<file path="config.mk">
export PLATFORM = asap7
export DESIGN_NAME = device_fifo
export DESIGN_NICKNAME = d
export VERILOG_FILES = /design/src/rtl/device_fifo.sv
export SDC_FILE = /design/constraint.sdc
export NUM_CORES = 1
export LEC_CHECK = 0
export BUFFER_PORTS_ARGS = -buffer_cell BUFx2_ASAP7_75t_R
export CAP_MARGIN = 10
export CORE_MARGIN = 3
export CORE_UTILIZATION = 61
export CORNER = BC
export DETAILED_ROUTE_END_ITERATION = 16
export PLACE_DENSITY = 0.82
export SYNTH_ARGS = -nofsm -noshare
export SYNTH_HDL_FRONTEND = slang
export SYNTH_SLANG_ARGS = --single-unit
</file>
<file path="constraint.sdc">
# times in ps, capacitances in fF
create_clock -name clk_i -period 283 [get_ports clk_i]
set_input_delay 42.45 -clock clk_i [delete_from_list [all_inputs] [get_ports clk_i]]
set_output_delay 42.45 -clock clk_i [all_outputs]
set_load 3 [all_outputs]
</file>
<file path="src/rtl/device_fifo.sv">
// Per-device transmit FIFO feeding the shared bus: first-word-fall-through head,
// occupancy count, full flag and a sticky overflow error.
module device_fifo #(
  parameter int WIDTH = 16,
  parameter int DEPTH = 8,
  parameter int CNT_W = $clog2(DEPTH + 1)
) (
  input  logic             clk_i,
  input  logic             rst_ni,
  input  logic             push_i,
  input  logic [WIDTH-1:0] D_push_i,
  input  logic             pop_i,
  output logic [WIDTH-1:0] D_pop_o,
  output logic             pndng_o,
  output logic             full_o,
  output logic [CNT_W-1:0] count_o,
  output logic             overflow_o,
  input  logic             clr_ovf_i
);

  localparam int PTR_W = $clog2(DEPTH);
  localparam logic [CNT_W-1:0] FULL_CNT = CNT_W'(DEPTH);

  logic [WIDTH-1:0] mem_q [DEPTH];
  logic [PTR_W-1:0] rd_ptr_q, rd_ptr_d;
  logic [PTR_W-1:0] wr_ptr_q, wr_ptr_d;
  logic [CNT_W-1:0] count_q, count_d;
  logic             overflow_q, overflow_d;
  logic             do_push, do_pop;

  assign pndng_o    = (count_q != '0);
  assign full_o     = (count_q == FULL_CNT);
  assign count_o    = count_q;
  assign overflow_o = overflow_q;
  assign D_pop_o    = pndng_o ? mem_q[rd_ptr_q] : '0;

  // A pop frees a slot in the same cycle, so a push at full is accepted alongside it.
  assign do_pop  = pop_i & pndng_o;
  assign do_push = push_i & (~full_o | do_pop);

  always_comb begin
    rd_ptr_d   = rd_ptr_q;
    wr_ptr_d   = wr_ptr_q;
    count_d    = count_q;
    overflow_d = overflow_q;
    if (do_pop)  rd_ptr_d = rd_ptr_q + 1'b1;
    if (do_push) wr_ptr_d = wr_ptr_q + 1'b1;
    if (do_push && !do_pop)      count_d = count_q + 1'b1;
    else if (do_pop && !do_push) count_d = count_q - 1'b1;
    // Setting wins over clearing so a drop in the clearing cycle is never lost.
    if (push_i && !do_push) overflow_d = 1'b1;
    else if (clr_ovf_i)     overflow_d = 1'b0;
  end

  always_ff @(posedge clk_i or negedge rst_ni) begin
    if (!rst_ni) begin
      rd_ptr_q   <= '0;
      wr_ptr_q   <= '0;
      count_q    <= '0;
      overflow_q <= 1'b0;
    end else begin
      rd_ptr_q   <= rd_ptr_d;
      wr_ptr_q   <= wr_ptr_d;
      count_q    <= count_d;
      overflow_q <= overflow_d;
    end
  end

  // Storage is not reset; stale contents are hidden by the D_pop gating.
  always_ff @(posedge clk_i) begin
    if (do_push) mem_q[wr_ptr_q] <= D_push_i;
  end

endmodule
</file>
## Word level (Yosys, flattened, before mapping)

Memory sizes are Yosys's and may differ from the RTL's.
Index checks and enable logic that the tools add are counted.

- Bitwise logic cells: 4
- Mux-type cells: 7
- Add/sub/neg operators: 4
- Reduce and logical (&&, ||, !) cells: 8
- Equal/unequal tests: 1

Operator list:

| kind | number |
|---|---|
| $mux 16 | 1 |
| $mux 4 | 2 |
| $add 3x1->3 const B | 2 |
| $add 4x1->4 const B | 1 |
| $eq 4x4->1 const B | 1 |
| $mux 1 | 4 |
| $reduce_bool 2->1 | 2 |
| $reduce_bool 4->1 | 1 |
| $sub 4x1->4 const B | 1 |
| $logic_and 1x1->1 | 3 |
| $and 1x1->1 | 2 |
| $logic_not 1->1 | 2 |
| $not 1->1 | 1 |
| $or 1x1->1 | 1 |

- Logic and storage cells: 29
- Input port bits: 21
- Memory bits (writable): 128
- Output and inout bits: 23
- Memories: 1
- Flip-flop bits (word level): 11

Memory list:

| name | words | width | read ports | clocked after Yosys merged registers in | wr ports | RTL line | source |
|---|---|---|---|---|---|---|---|
| mem_q | 8 | 16 | 1 | 0 | 1 | 24 | `logic [WIDTH-1:0] mem_q [DEPTH];` |

## Longest topological paths before layout

Gate-level depths: netlist (run 1).

- Depth after elaboration: 8
- Depth in mapped cells: 10

## Least setup slack after synthesis (run 1)

OpenSTA, ideal clock, no wires.

- Path kind: register -> register
- From: register count_q[1], in the netlist count_o[1]
- To: register count_q[2], in the netlist count_o[2]
- Cell stages (with the launch flop): 10
- Period minus slack after synthesis: 227.0 ps
- Path slack: 56.0 ps
- Path buffers: 1
- Library setup time: 14.7 ps
- Data arrival time: 212.3 ps
- Cell sequence: DFFASRHQNx1 -> BUFx12f -> AND4x2 -> AO21x1 -> NAND2x1 -> FAx1 -> INVx1 -> OR5x1 -> NAND2x1 -> OR4x1

- Cells in the longest elaborated chain, start to end: 7
- Elaborated cells on any way between the ends: 15
- Those cells by class: 2 x add/sub; 1 x eq/ne; 2 x mux; 4 x bitwise; 6 x reduce/logical

RTL lines:

| element | RTL line | source |
|---|---|---|
| start, declared | 27 | `logic [CNT_W-1:0] count_q, count_d;` |
| start signal, assigned | 64 | `count_q <= count_d;` |
| $reduce_bool 4->1 / $eq 4x4->1 (equally long branches) | 31, 32 |  |
| $and 1x1->1 / $not 1->1 (equally long branches) | 38, 39 |  |
| $or 1x1->1 | 39 | `assign do_push = push_i & (~full_o \| do_pop);` |
| $and 1x1->1 | 39 |  |
| $logic_not 1->1 | 49 | `else if (do_pop && !do_push) count_d = count_q - 1'b1;` |
| $logic_and 1x1->1 | 49 |  |
| $reduce_bool 2->1 (no source line) | -- |  |

Parallel ways exist; a longest one is shown, timed or not. The select of a mux whose other input is x is not followed.
A chain may end at the register's enable or synchronous reset.

## Worst setup path in the final report (run 1)

- From: register rd_ptr_q[0]
- To: output port D_pop_o[3]

- Cells in the longest elaborated chain, start to end: 2

RTL lines:

| element | RTL line | source |
|---|---|---|
| start, declared | 25 | `logic [PTR_W-1:0] rd_ptr_q, rd_ptr_d;` |
| start signal, assigned | 62 | `rd_ptr_q <= rd_ptr_d;` |
| $mem_v2 8x16 | -- |  |
| $mux 16 | 35 | `assign D_pop_o = pndng_o ? mem_q[rd_ptr_q] : '0;` |
| end, declared | 13 | `output logic [WIDTH-1:0] D_pop_o,` |

No other way between the ends.

==> results.cfg, run 1 <==
[status]
status = finished with violations
violations = setup timing

[synth]
yosys.area.top_type = DFFHQNx1
synthFlopType = DFFHQNx1
synthCells = 786
async_reset_ff_share_pct = 7.91
ys_warn_count = 1
ys_ff_latch = 139
synth_area_per_cell_sq_um = 0.130
synth_top_area_share_pct = 36.5
syn_area_sq_um = 102
synth_area_leaders = DFFHQNx1 36%, AO21x1 8.4%, AOI21x1 5.6%
ys_seq_area_share_pct = 40.6
synthDistinctLibCells = 37

[power_and_ir_drop]
p_seq_share_pct = 35.3
pwr-share-comb_pct = 49.7
switching_power_mw = 1.73
leakage_nw = 65.2
ir_drop_v = 0.00964
p_per_area_nw_per_um2 = 43300
power_frac_clock_pct = 15.0
intPower_mw = 3.01
finalPower_mw = 4.74
p_sw_share_pct = 36.4

[floorplan]
start_util_pct = 62.5
rows = 47
die_w_um = 18.9
die_h_um = 18.9
top_level_ports = 44
core_area_sq_um = 164
die-area_sq_um = 359

[drt]
wl_m3_mm = 1.13
drt_wl_total_mm = 2.21
avgViaCountPerCell = 7.97
wl_m4_um = 260
drc_errors = 0
drt_iter0_markers = 217
ant_nets = 0
first_pass_iters = 6
wl_per_cell_um = 2.39
m2_length_um = 752
vias = 7340

[setup_path]
end_kind = output pin
worst_path_max_delay_cell = DFFASRHQNx1
cp_top_family = buffers and inverters
crit_top_cell = BUFx6f
worst_setup_path_start_kind = register
crit_buf_inv = 3
cp_cell_sequence = BUFx6f, BUFx6f, NAND2x1, OA211x2, OR3x1, AND3x1, BUFx2
crit_fanout = 23
critical_path_arrival_ps = 241
path_class = register to output pin
max_stage_delay_ps = 42
cp_data_required_time_ps = 241

[placement]
post-dp-hpwl_mm = 1.56
place.gp.congestion = 0.575
dp_slack_ps = 25.3
placed_area_sq_um = 104
dp_cells = 886
port_buffers = 43

[clock_tree]
numCtsBuffers = 17
cts-root-buf = BUFx4
clock_latency_ps = 61
clk_pin_slew_ps = 11
clk_path_buf_depth = 2
htreeDepth = 4
clock_sinks = 139
cts_tree = built

[sta]
finalCriticalPeriod_ps = 284
hold_slack_ps = 5.64
setup_ws_ps = -0.582
finalMaxSlewViolations = 0
max_slew_margin_pct = 58.4
tightestPinTransition_ps = 133
finalSetupTns_ps = -0.582
finClkSkew_ps = 3.57
hold_viol = 0
period_share_pct = 100
max_freq_mhz = 3530
setup_viol = 1
rsz0062_at_grt = true

[global_route]
overflow = 0
grt_usage_pct = 7.33
grt_pass1_wl_mm = 3.46
grt_max_degree = 37
grt_pass1_vias = 6744

[final_layout]
antennaDiodeCount = 0
post-route-cell-area_sq_um = 109
fin_nets = 840
fillerInstances = 837
layout-drive-gt1-share_pct = 32.0
fin_cells = 921
post-route-util_pct = 66.8
area_growth_pct = 6.93

[min_path]
hold_class = input port to register

[run]
maxCapViolCount = 0
## area by class of cell
cell class / instances / area [sq um] / area share [%]
sequential: 139 / 41.5 / 37.9
clock inverter: 1 / 0.0729 / 0.0667
timing repair buffer: 72 / 6.18 / 5.65
tie: 11 / 0.481 / 0.440
multi-input combinational: 497 / 50.2 / 45.9
inverter: 80 / 3.56 / 3.25
clock buffer: 27 / 4.59 / 4.20
tap: 94 / 2.74 / 2.51
## layer usage
| layer | up-vias | GRT usage, % | part of all wire (%) |
|---|---|---|---|
| M5 | 0 | 1.92 | 2.9 |
| M2 | 3954 | 16.1 | 34 |
| M6 | 0 | 0 | 0 |
| M7 | - | 0 | 0 |
| M4 | 67 | 1.96 | 12 |
| M1 | 2761 | - | - |
| M3 | 558 | 15.3 | 51 |
## repair_timing
action	CTS	global route
hold buffers	3	0
setup buffers	1	3
gates resized for setup	5	10
pin swaps	0	0
setup endpoints to repair	17	16
endpoints found under the hold margin	12	0
## synth_stat cells (11+ instances only)
cell / n
AND4x1: 35
AOI21x1: 49
DFFHQNx1: 128
INVx1: 78
DFFASRHQNx1: 11
BUFx6f: 13
AO21x2: 49
AND2x2: 40
OA21x2: 16
OR3x1: 19
AOI22x1: 16
NAND2x1: 51
BUFx2: 36
BUFx3: 12
AO21x1: 98
AND3x1: 51
OA211x2: 36
## worst register-to-register path, stage by stage, from the launching register on
cell,delay (ps)
DFFASRHQNx1,66
NAND3x2,39
AO21x1,25
NAND2x1,14
FAx1,30
INVx1,17
OR5x1,37
NAND2x1,10
OR4x1,14
## path summary, 6_finish.rpt
kind	startpoint	endpoint	slack, ps	cells past startpoint
worst min-delay path	D_push_i[2]	mem_q[4][2]	6	2
min in group asynchronous	rst_ni	wr_ptr_q[1]	6	3
max in group asynchronous	rst_ni	count_o[1]	262	3
worst max-delay path	rd_ptr_q[0]	D_pop_o[3]	-0.6	7
worst min register to register	mem_q[7][3]	mem_q[7][3]	45	2
worst max register to register	count_o[0]	count_o[2]	18	8
## placed cells by master, fill, tap and decap left out, types with 5 or more instances in the layout
master	count
TIEHIx1	11
BUFx2	44
OA21x2	16
OR3x1	19
OA211x2	36
BUFx10	16
AND2x2	38
NAND2x1	51
INVx1	76
BUFx3	26
AO21x2	49
DFFHQNx1	128
AND4x1	35
BUFx6f	5
AOI21x1	49
DFFASRHQNx1	11
AND3x1	51
AO21x1	98
AOI22x1	16
AND2x4	5
## registers in the layout, indices dropped and copies added, names as in the netlist
name / flops
mem_q: 128
overflow_o: 1
count_o: 4
rd_ptr_q: 3
wr_ptr_q: 3
## power groups by stage
stage	sequential (mW)	clock, mW	combinational, mW
3_3_place_gp	1.70	0	2.25
6_report	1.67	0.712	2.35
3_5_place_dp	1.71	0	2.28
2_1_floorplan	1.64	0	2.08
4_1_cts	1.68	0.712	2.31
5_1_grt	1.69	0.736	2.44
## cells by family after synthesis
family / synth area share [%]
XOR/XNOR: 0.627
adder cells (fa/ha/maj): 0.200
AND/OR/NAND/NOR: 20.7
other: 0.0428
flip-flops: 40.6
buffers and inverters: 10.4
AO/OA/AOI/OAI: 27.4
(Power assumes the default switching activity.)
==> inputs of run 2 (changes only) <==
--- a/config.mk
+++ b/config.mk
@@ -8,10 +8,9 @@
 export BUFFER_PORTS_ARGS = -buffer_cell BUFx2_ASAP7_75t_R
 export CAP_MARGIN = 10
 export CORE_MARGIN = 3
-export CORE_UTILIZATION = 61
+export CORE_UTILIZATION = 30
 export CORNER = BC
 export DETAILED_ROUTE_END_ITERATION = 16
-export PLACE_DENSITY = 0.82
 export SYNTH_ARGS = -nofsm -noshare
 export SYNTH_HDL_FRONTEND = slang
 export SYNTH_SLANG_ARGS = --single-unit
==> results.cfg, run 2 (synthesis results as in run 1) <==
[clock_tree]
clk_pin_slew_ps = 12
clk_path_buf_depth = 2
clock_latency_ps = 63
cts_tree = built
htreeDepth = 4
numCtsBuffers = 17
cts-root-buf = BUFx4
clock_sinks = 139

[final_layout]
post-route-util_pct = 34.2
antennaDiodeCount = 0
fin_nets = 850
fillerInstances = 1511
post-route-cell-area_sq_um = 114
regMostFlops = mem_q
layout_common_cells = 128 x DFFHQNx1, 97 x AO21x1, 76 x INVx1
largest_reg_flops = 128
final_common_cell = DFFHQNx1
area_growth_pct = 11.4
layout-drive-gt1-share_pct = 33.2

[drt]
drt_iter0_markers = 144
ant_nets = 0
first_pass_iters = 4
drt_wl_total_mm = 2.61
drc_errors = 0
avgViaCountPerCell = 7.58
vias = 7387
wl_per_cell_um = 2.68

[setup_path]
path_class = register to output pin
cp_data_required_time_ps = 241
critPathLaunch = rd_ptr_q[0]
reg2reg_from = count_o[0]
crit_fanout = 31
endpoint = D_pop_o[15]
rrSetupSlack_ps = 23
end_kind = output pin
r2r_cells = 8
critical_path_arrival_ps = 242
reg2reg_to = count_o[2]
worst_setup_path_start_kind = register

[power_and_ir_drop]
intPower_mw = 3.25
power_frac_clock_pct = 18.5
ir_drop_v = 0.00906
p_per_area_nw_per_um2 = 44400
leakage_nw = 68.8
p_seq_share_pct = 33.0
switching_power_mw = 1.81
pwr-share-comb_pct = 48.5
p_sw_share_pct = 35.8

[placement]
place.gp.congestion = 0.551
placed_area_sq_um = 105
dp_slack_ps = 31.0
post-dp-hpwl_mm = 1.66
port_buffers = 43

[floorplan]
start_util_pct = 30.7
die_h_um = 24.5
core_area_sq_um = 333
die_w_um = 24.5
die-area_sq_um = 598
top_level_ports = 44
rows = 67

[global_route]
grt_usage_pct = 5.18
grt_pass1_wl_mm = 3.83
globalRoutem2Util_pct = 11.3
busiest_layer = M2
grt_pass1_vias = 6496
m4_usage_pct = 1.39
grt_util_m3_pct = 10.7
overflow = 0
grt_max_degree = 35

[sta]
finalCriticalPeriod_ps = 285
setup_viol = 5
setup_ws_ps = -1.90
max_slew_margin_pct = 71.7
hold_viol = 0
finalMaxSlewViolations = 0
finClkSkew_ps = 3.51
max_freq_mhz = 3510
rsz0062_at_grt = true
tightestPinTransition_ps = 90.5
period_share_pct = 101
finalSetupTns_ps = -6.48

[run]
maxCapViolCount = 0

[status]
violations = setup timing
status = finished with violations

[min_path]
hold_class = input port to register
==> run 2: routing by layer <==
metal / vias to the layer above / share of wire [%] / wire length (um)
M1: 2783 / - / -
M2: 4177 / 39 / 1010
M3: 373 / 50 / 1310
M4: 54 / 8.0 / 209
M5: 0 / 3.0 / 79
M6: 0 / 0 / 0
M7: - / 0 / 0
==> run 2: worst max-delay path: stages, from the launching register on <==
cell and delay, ps:
DFFASRHQNx1 42, BUFx6f 17, BUFx10 22, NAND2x1 8, OA211x2 28, OR3x1 22
AND3x1 13, BUFx2 17
==> run 2: worst min-delay path by stage <==
stage	slack, ps	end	cells after the start	start
CTS	0.0003	mem_q[1][11]	2	D_push_i[11]
global route	0.7	mem_q[1][2]	2	D_push_i[2]
finish	3	mem_q[1][0]	2	D_push_i[0]
floorplan	26	count_o[0]	0	rst_ni
detailed placement	44	mem_q[7][1]	2	mem_q[7][1]
global placement	44	mem_q[7][1]	2	mem_q[7][1]
==> run 2: timing repair <==
item                                    4_1_cts  5_1_grt
pin swaps                                     7        2
endpoints found under the hold margin        18        6
cloned                                        3        1
hold buffers                                  6        2
endpoints found under the setup margin       17       16
resized for setup                            27       13
setup buffers                                 4        0
==> run 2: area by class of cell <==
| cell class | instances | area (sq um) | area share (%) |
|---|---|---|---|
| multi-input combinational | 497 | 50.5 | 44.4 |
| tap | 134 | 3.91 | 3.43 |
| clock buffer | 27 | 6.09 | 5.35 |
| tie | 11 | 0.481 | 0.422 |
| clock inverter | 4 | 0.335 | 0.294 |
| inverter | 80 | 3.60 | 3.16 |
| timing repair buffer | 82 | 7.51 | 6.59 |
| sequential | 139 | 41.5 | 36.4 |
==> run 2: power by group through the flow <==
stage / combinational [mW] / sequential (mW) / clock, mW
2_1_floorplan: 2.08 / 1.64 / 0
3_3_place_gp: 2.32 / 1.70 / 0
3_5_place_dp: 2.32 / 1.70 / 0
4_1_cts: 2.43 / 1.67 / 0.939
5_1_grt: 2.56 / 1.69 / 0.964
6_report: 2.45 / 1.67 / 0.933
==> run 2: through the flow <==
stage	power, mW	cells	hold WS, ps
floorplan	3.71	796	25.5
global placement	4.02	927	44.2
detailed placement	4.02	927	44.4
CTS	5.03	971	0.000271
global route	5.21	974	0.668
finish	5.06	974	2.67
==> inputs of run 3 (changes only) <==
==> constraint.sdc (replaced) <==
# times in ps, capacitances in fF
create_clock -name clk_i -period 359 [get_ports clk_i]
set_input_delay 53.85 -clock clk_i [delete_from_list [all_inputs] [get_ports clk_i]]
set_output_delay 53.85 -clock clk_i [all_outputs]
set_load 3 [all_outputs]
==> results.cfg, run 3 (synthesis results as in run 1) <==
[status]
status = finished clean

[sta]
max_slew_margin_pct = 54.1
finalMaxSlewViolations = 0
setup_ws_ps = 31.8
setup_viol = 0
hold_viol = 0
tightestPinTransition_ps = 147
finClkSkew_ps = 3.64
max_freq_mhz = 3060
period_share_pct = 91.1
rsz0062_at_grt = false
finalSetupTns_ps = 0
finalCriticalPeriod_ps = 327

[clock_tree]
postCtsHoldBufs = 1
cts_tree = built
htreeDepth = 4
cts_setup_buffers = 0
clock_sinks = 139
clock_latency_ps = 62
post_cts_resized = 0
clk_pin_slew_ps = 12
cts-root-buf = BUFx4
numCtsBuffers = 17
clk_path_buf_depth = 2

[floorplan]
top_level_ports = 44
core_area_sq_um = 333
rows = 67
die-area_sq_um = 598
die_h_um = 24.5
start_util_pct = 30.7
die_w_um = 24.5

[drt]
ant_nets = 0
wl_m3_mm = 1.21
wl_per_cell_um = 2.53
drt_wl_total_mm = 2.40
first_pass_iters = 4
drt_iter0_markers = 198
vias = 7065
wl_m4_um = 198
drc_errors = 0
avgViaCountPerCell = 7.45
m2_length_um = 917

[power_and_ir_drop]
finalPower_mw = 3.75
p_seq_share_pct = 34.9
ir_drop_v = 0.00727
pwr-share-comb_pct = 47.9
power_frac_clock_pct = 17.1
intPower_mw = 2.35
p_per_area_nw_per_um2 = 34000
switching_power_mw = 1.40
p_sw_share_pct = 37.3
leakage_nw = 64.1

[final_layout]
layout_common_cells = 128 x DFFHQNx1, 98 x AO21x1, 78 x INVx1
layout-drive-gt1-share_pct = 30.7
regArea_sq_um = 41.5
multi_input_area_sq_um = 50.1
fin_cells = 948
regMostFlops = mem_q
fin_nets = 823
fillerInstances = 1540
antennaDiodeCount = 0
post-route-cell-area_sq_um = 110
final_common_cell = DFFHQNx1
area_growth_pct = 7.80
largest_reg_flops = 128

[setup_path]
critical_path_arrival_ps = 273
critPathLaunch = count_o[0]
reg2reg_from = wr_ptr_q[2]
worst_setup_path_start_kind = register
crit_fanout = 20
endpoint = D_pop_o[3]
r2r_cells = 5
rrSetupSlack_ps = 91
reg2reg_to = mem_q[5][0]
path_class = register to output pin
cp_data_required_time_ps = 305
end_kind = output pin

[global_route]
grt_max_degree = 59
grt_usage_pct = 4.82
grt_pass1_vias = 6285
overflow = 0
grt_pass1_wl_mm = 3.59

[placement]
port_buffers = 43
dp_cells = 915
post-dp-hpwl_mm = 1.53
place.gp.congestion = 0.533
placed_area_sq_um = 104
dp_slack_ps = 89.8

[min_path]
hold_class = input port to async pin

[run]
maxCapViolCount = 0
[run 3: cell types whose count changed in the layout (fill, tap and decap cells not counted), sizes merged]
cell     change
BUF         -33
CKINVDC      +4
INV          +3
[run 3: worst min path at each step]
| stage | startpoint | to | slack, ps | cells after the start |
|---|---|---|---|---|
| 6_report | rst_ni | count_o[0] | 4 | 2 |
| 5_1_grt | rst_ni | count_o[0] | 2 | 2 |
| 4_1_cts | rst_ni | count_o[0] | 3 | 2 |
| 3_5_place_dp | mem_q[5][1] | mem_q[5][1] | 44 | 2 |
| 3_3_place_gp | mem_q[7][0] | mem_q[7][0] | 44 | 2 |
| 2_1_floorplan | rst_ni | count_o[0] | 37 | 0 |
[run 3: final cells by class]
class / instances / share of cell area (%)
Timing Repair Buffer: 55 / 3.94
Tap cell: 134 / 3.54
Inverter: 80 / 3.20
Clock inverter: 11 / 1.80
Tie cell: 11 / 0.436
Sequential cell: 139 / 37.6
Multi-Input combinational cell: 497 / 45.5
Clock buffer: 21 / 3.98
[run 3: metrics by stage]
step | hold WS, ps | util, %
floorplan | 36.9 | -
global placement | 44.2 | 31.2
detailed placement | 44.3 | 31.2
CTS | 2.57 | 33.1
global route | 2.24 | 33.1
finish | 3.77 | 33.1
[run 3: worst max-delay path, cell delays in order (launching register included)]
cell and delay [ps]:
DFFASRHQNx1 67, AND4x2 29, INVx1 53, AND3x1 36
BUFx2 20
[run 3: layer usage]
metal | GRT usage, % | vias up
M3 | 10.2 | 315
M1 | - | 2730
M7 | 0 | -
M4 | 1.42 | 55
M5 | 1.39 | 2
M6 | 0 | 0
M2 | 10.2 | 3963
[run 3: power groups by stage]
stage | combinational (mW) | clock (mW) | sequential [mW]
5_1_grt | 1.89 | 0.668 | 1.33
2_1_floorplan | 1.64 | 0 | 1.29
4_1_cts | 1.81 | 0.649 | 1.31
3_5_place_dp | 1.81 | 0 | 1.33
6_report | 1.80 | 0.644 | 1.31
3_3_place_gp | 1.80 | 0 | 1.33
